File: config.mk
export PLATFORM = ihp-sg13g2
export DESIGN_NAME = led_trail_pwm
export DESIGN_NICKNAME = d
export VERILOG_FILES = /design/src/rtl/led_trail_pwm.sv
export SDC_FILE = /design/constraint.sdc
export NUM_CORES = 1
export LEC_CHECK = 0
export BUFFER_PORTS_ARGS = -buffer_cell sg13g2_buf_4
export CELL_PAD_IN_SITES_DETAIL_PLACEMENT = 1
export CELL_PAD_IN_SITES_GLOBAL_PLACEMENT = 1
export CORE_ASPECT_RATIO = 1.25
export CORE_UTILIZATION = 52
export CTS_BUF_LIST = sg13g2_buf_8
export DETAILED_ROUTE_END_ITERATION = 6
export PLACE_DENSITY_LB_ADDON = 0.3
export SETUP_SLACK_MARGIN = 0.02
export SYNTH_ARGS = -nofsm -noshare
export SYNTH_HDL_FRONTEND = slang
export SYNTH_SLANG_ARGS = --single-unit
File: constraint.sdc
create_clock -name sys_clk -period 1.45 [get_ports sys_clk]
set_input_delay 0.0725 -clock sys_clk [delete_from_list [all_inputs] [get_ports sys_clk]]
set_output_delay 0.0725 -clock sys_clk [all_outputs]
set_load 0.05 [all_outputs]
File: src/rtl/led_trail_pwm.sv
// Comet-tail LED driver: each channel loads full brightness while its input is lit,
// then fades linearly on a shared decay tick; a shared 4-bit PWM renders brightness.
module led_trail_pwm #(
  parameter int PWM_DIV   = 50,
  parameter int DECAY_CNT = 2_500_000
) (
  input  logic       sys_clk,
  input  logic       sys_rst_n,
  input  logic [3:0] led_in,
  output logic [3:0] led_out
);

  localparam logic [24:0] PRE_MAX = 25'(PWM_DIV - 1);
  localparam logic [24:0] DEC_MAX = 25'(DECAY_CNT - 1);

  logic [24:0]     pre_cnt_q, pre_cnt_d;
  logic [3:0]      pwm_cnt_q, pwm_cnt_d;
  logic [24:0]     dec_cnt_q, dec_cnt_d;
  logic [3:0][3:0] bright_q, bright_d;
  logic [3:0]      led_out_q, led_out_d;
  logic            pwm_tick;
  logic            decay_tick;

  // Brightness floors at zero so a faded channel never wraps back to full.
  function automatic logic [3:0] sat_dec(input logic [3:0] v);
    return (v == 4'd0) ? 4'd0 : v - 4'd1;
  endfunction

  assign pwm_tick   = (pre_cnt_q == PRE_MAX);
  assign decay_tick = (dec_cnt_q == DEC_MAX);

  always_comb begin
    pre_cnt_d = pwm_tick   ? 25'd0 : pre_cnt_q + 25'd1;
    dec_cnt_d = decay_tick ? 25'd0 : dec_cnt_q + 25'd1;
    pwm_cnt_d = pwm_tick   ? pwm_cnt_q + 4'd1 : pwm_cnt_q;
    bright_d  = bright_q;
    led_out_d = 4'b0000;
    for (int i = 0; i < 4; i++) begin
      // Load beats decay when both land on the same cycle.
      if (led_in[i]) begin
        bright_d[i] = 4'd15;
      end else if (decay_tick) begin
        bright_d[i] = sat_dec(bright_q[i]);
      end
      led_out_d[i] = (pwm_cnt_q < bright_q[i]);
    end
  end

  always_ff @(posedge sys_clk or negedge sys_rst_n) begin
    if (!sys_rst_n) begin
      pre_cnt_q <= 25'd0;
      pwm_cnt_q <= 4'd0;
      dec_cnt_q <= 25'd0;
      bright_q  <= '0;
      led_out_q <= 4'b0000;
    end else begin
      pre_cnt_q <= pre_cnt_d;
      pwm_cnt_q <= pwm_cnt_d;
      dec_cnt_q <= dec_cnt_d;
      bright_q  <= bright_d;
      led_out_q <= led_out_d;
    end
  end

  assign led_out = led_out_q;

endmodule
After elaboration in Yosys (flattened, before gate mapping)
Cells that the tools add are included.
- flip-flop bits (word level): 74
- latch bits: 0
- RAM bits: 0
- ROM bits: 0
- input port bits: 6
- output and inout bits: 4
- logic and storage cells: 43
- memories: 0
- add/sub/neg operators: 7
- multipliers: 0
- div/mod/pow operators: 0
- order comparisons: 4
- equal/unequal tests: 2
- shift operators: 0
- muxes and demuxes: 14
- bitwise logic cells: 0
- reduce and logical (&&, ||, !) cells: 8
- operator list (operator ; count):
    adder 25 x 1 -> 25 bit (second input constant) ; 2
    two-way mux 25 bit ; 2
    two-way mux 4 bit ; 12
    == test 25 x 22 -> 1 bit (second input constant) ; 1
    == test 25 x 6 -> 1 bit (second input constant) ; 1
    logical NOT 4 bit ; 4
    < comparator 4 bit ; 4
    subtractor 4 x 1 -> 4 bit (second input constant) ; 4
    nonzero test 2 bit ; 4
    adder 4 x 1 -> 4 bit (second input constant) ; 1

Depth between registers and ports, before layout
- word-level depth: 4
- gate-level depth with buffers: 6
- depth with buffers taken out: 5

Worst setup path before layout
Ideal clock, no wire load.
- path kind: register -> register
- from: register pre_cnt_q[0]
- to: register pre_cnt_q[18]
- setup time: 122 ps
- arrival time: 1162 ps
- required time: 1328 ps
- slack: 165 ps
- cell stages (with the launch flop): 7
- buffers on the path: 1
- period minus slack after synthesis: 1285 ps
- cell sequence: dfrbpq_1 nand4_1 nor3_2 nor2b_1 buf_4 nand4_1 xnor2_1
- word-level cells in the longest chain between the ends: 2
- elaborated cells on any way between the ends: 3
- classes of those cells: add/sub: 1; eq/ne: 1; mux: 1
- ends and longest elaborated chain (what ; line ; text):
    start: declaration ; 16 ; logic [24:0] pre_cnt_q, pre_cnt_d;
    start signal: assignment ; 57 ; pre_cnt_q <= pre_cnt_d;
    adder 25 x 1 -> 25 bit / == test 25 x 6 -> 1 bit (equally long branches) ; 33, 29 ;
    two-way mux 25 bit * ; 33 ; pre_cnt_d = pwm_tick ? 25'd0 : pre_cnt_q + 25'd1;
    named net pre_cnt_d[18] ; 16 ;
The timed path passes the listed nets; every way through them passes the cells marked *.
A chain may end at the register's enable or synchronous reset.

Worst setup path after layout
- from: register dec_cnt_q[15]
- to: register bright_q[9] (netlist name)
- word-level cells in the longest chain between the ends: 2
- ends and longest elaborated chain (what ; line ; text):
    start: declaration ; 18 ; logic [24:0] dec_cnt_q, dec_cnt_d;
    start signal: assignment ; 59 ; dec_cnt_q <= dec_cnt_d;
    == test 25 x 22 -> 1 bit ; 30 ; assign decay_tick = (dec_cnt_q == DEC_MAX);
    nonzero test 2 bit (no line) ; - ;
    end signal: assignment ; 60 ; bright_q <= bright_d;
    end: declaration ; 19 ; logic [3:0][3:0] bright_q, bright_d;
No other way between the ends.

==> impl_metrics.ini <==
[yosys]
postSynthRegisterBits = 74
ys.flop_type = sg13g2_dfrbpq_1
dominant_combinational_cell_family_by_area_after_synthesis = simple AND/OR/NAND/NOR gates
postSynthAreaPerCell_um2 = 18.70
syn_nets = 345
synth_top_cell_by_area = sg13g2_dfrbpq_1
post_synth_xor_area_fraction = 0.1168
post_synth_main_area_contributors = sg13g2_dfrbpq_1 (57%), sg13g2_xnor2_1 (9.2%), sg13g2_nand3_1 (3.7%)
synth_top_cell_area_share = 0.5718
synth-seq-area-share = 0.5718
synth_mux_area_frac = 0
synthSimpleGateAreaFrac = 0.2456
yosysWarningCount = 1
synth_compound_area_frac = 0.04177
synthCells = 339
number_of_distinct_standard_cells_referenced_by_the_synthesized_netlist = 29
synth_area_um2 = 6340

[power]
power_frac_seq = 0.649
pwr-share-comb = 0.012
p_leak_nw = 295.4
clock_power_share = 0.339
power.total_mw = 4.104
switching_portion_of_total_power = 0.1371
power_per_cell_area_nw_per_um2 = 576.4
p_int_mw = 3.541
peakVddDrop_uv = 5766
switching_power_mw = 0.5627

[global_route]
antenna_violations_before_repair = 0
grt_start_max_net_pins = 17
globalRoute.totalOverflow = 0
global_route_wire_length_before_repair_um = 16620
first_global_vias = 2730
routing_layer_with_the_top_usage_in_global_route = Metal2
gr-usage-metal3 = 0.09874
metal2_usage = 0.1831
overall_track_demand_over_capacity_in_global_routing = 0.06890
groute.layer.metal4.usage = 0.002780

[placement]
placement.setup.worst_slack_ns = 0.03705
detailedPlacementHpwl_um = 6949
place.detailed.instances = 372
place_congestion = 0.4451
placement.cell_area_um2 = 6632
portBuffers = 9

[floorplanning]
core_area_um2 = 11900
design.die.area_um2 = 21190
placement_rows = 32
die_width_um = 133.8
nWellTaps = 0
starting_density_of_the_core = 0.5326
ios = 10
chip_height_um = 158.4

[timing]
clock.fmax_ghz = 0.7572
setup_viol = 0
setup-tns-final_ns = 0
maxSlewViolCount = 0
worst_slew_pin_slew_ns = 0.2800
fin_skew_ns = 0.003810
grt_setup_unrepaired = false
min_period_over_period = 0.9108
finalHoldWorstSlack_ns = 0.02633
report.final.hold_viol_count = 0
period_minus_slack_ns = 1.321
worst_relative_slew_slack = 0.8883
number_of_max_fanout_violations_in_the_final_report = 1
timing.final.ws_setup_ns = 0.1293

[detailed_routing]
detailedRoute.firstIterationViolations = 136
detail_route.wl_per_cell_um = 23.92
wl_um = 9496
post_drt_via_cell_ratio = 6.204
postRouteAntennaNets = 0
drc = 0
via_count_of_the_routed_design = 2463
firstDrtPassIters = 4

[setup_path]
critical_path_depth = 7
r2r.worst_path.cells = 7
crit_end = bright_q[9]$_DFFE_PN0P_
start_kind = register
crit_family = simple AND/OR/NAND/NOR gates
crit_type = reg -> reg
worstReg2RegStart = dec_cnt_q[15]$_DFF_PN0_
cp_slowest_stage_delay_ns = 0.22
cp.required_ns = 1.56
reg_to_reg_critical_path_endpoint = bright_q[9]$_DFFE_PN0P_
critical_path.slowest_cell = sg13g2_or4_1
setup.worst_path.start = dec_cnt_q[15]$_DFF_PN0_
critPathMostFrequentCell = sg13g2_or4_1
critPathMaxFanout = 7
crit_arrival_ns = 1.43
critPathBufInv = 2
critical_path.cell_chain = or4_1, nor4_2, nand4_1, buf_2, buf_1, or4_1, nand3_1
setup.worst_path.end_class = register
setup_slack_reg_to_reg_ns = 0.13

[finish]
mostFrequentLayoutCells = sg13g2_dfrbpq_1 (74), sg13g2_xnor2_1 (40), sg13g2_nor2_1 (30), sg13g2_buf_1 (27)
finalNonFillerCells = 397
num-nets-final = 399
fraction_of_layout_cells_with_a_size_suffix_above_1 = 0.09572
final_core_util = 0.5982
final-seq-area_um2 = 3625
final_common_cell = sg13g2_dfrbpq_1
antenna_cells_inserted = 0
fin_area_um2 = 7120
multi_input_area_um2 = 2584
layout.filler_cells = 758
synthToLayoutAreaGrowth_pct = 12.31

[cts]
ctsRootBufferMaster = sg13g2_buf_8
clock_sink_count = 74
cts_htree_levels = 4
tritoncts = done
clockBufferDepth = 2
cts.clk_slew.worst_paths_ns = 0.03
tritoncts.num_buffers = 17
clock_latency_ns = 0.23

[status]
run_status = complete, but fails checks
violations = max-fanout violations

[run]
cap_violations = 0

[min_path]
min_delay_worst_type = in -> reg
==> cells in the mapped netlist (4+ instances only) <==
cell             number
sg13g2_a21oi_1        5
sg13g2_a221oi_1       4
sg13g2_and2_1         6
sg13g2_dfrbpq_1      74
sg13g2_inv_1         17
sg13g2_nand2_1       26
sg13g2_nand2b_1       9
sg13g2_nand3_1       26
sg13g2_nand4_1       12
sg13g2_nor2_1        30
sg13g2_nor2b_1        7
sg13g2_nor3_1        12
sg13g2_nor3_2         4
sg13g2_nor4_1        11
sg13g2_o21ai_1       14
sg13g2_or2_1          4
sg13g2_or3_1          4
sg13g2_or4_1          7
sg13g2_xnor2_1       40
sg13g2_xor2_1        11
==> tightest hold or removal path, stage by stage <==
cell	delay (ns)
sg13g2_buf_4	0.06
sg13g2_a21oi_1	0.04
sg13g2_o21ai_1	0.04
==> kinds of logic (layout without fill, tap and decap cells) <==
| logic type | after synthesis | in the layout |
|---|---|---|
| buffers and inverters | 23 | 81 |
| AO/OA/AOI/OAI | 26 | 26 |
| XOR/XNOR | 51 | 51 |
| AND/OR/NAND/NOR | 165 | 165 |
| flip-flops | 74 | 74 |
==> sequential cells by signal (all words and copies together), names as in the netlist <==
register,count
bright_q,16
dec_cnt_q,25
led_out,4
pre_cnt_q,25
pwm_cnt_q,4
==> power groups by stage <==
stage	clock network (mW)	registers (mW)	logic (mW)
after floorplan	0	2.69	0.00334
after global placement	0	2.68	0.0468
after detailed placement	0	2.68	0.0486
after CTS	1.43	2.66	0.0489
after global routing	1.52	2.66	0.0553
final	1.39	2.66	0.0493
==> final cells by class <==
type                    instances  share of cell area
flip-flops and latches         74              0.5092
multi-input cells             242              0.3629
clock buffers                  17             0.05632
repair buffers                 41             0.05403
inverters                      17             0.01300
clock inverters                 6            0.004587
==> metal layers <==
layer   up-vias  share of wire  routed length (um)
Metal5        -              0                   0
Metal4        0          0.018                 171
Metal3       25           0.39                3741
Metal2     1093           0.59                5582
Metal1     1345              -                   -
==> worst min path at each step <==
stage	start	end	slack (ns)	depth (start not counted)
2_1_floorplan	sys_rst_n	bright_q[0]$_DFFE_PN0P_	0.17	0
3_3_place_gp	led_in[3]	bright_q[15]$_DFFE_PN0P_	0.25	2
3_5_place_dp	led_in[3]	bright_q[15]$_DFFE_PN0P_	0.25	2
4_1_cts	led_in[3]	bright_q[15]$_DFFE_PN0P_	0.006	2
5_1_grt	led_in[1]	bright_q[6]$_DFFE_PN0P_	0.02	3
6_report	led_in[1]	bright_q[6]$_DFFE_PN0P_	0.03	3
==> what timing repair did <==
| action | CTS | global route |
|---|---|---|
| setup buffers | 0 | 1 |
| hold buffers | 0 | 1 |
| resized for setup | 0 | 3 |
| setup endpoints to repair | 0 | 17 |
| endpoints found under the hold margin | 0 | 1 |
Note: power is estimated with default switching activity, not from simulation.
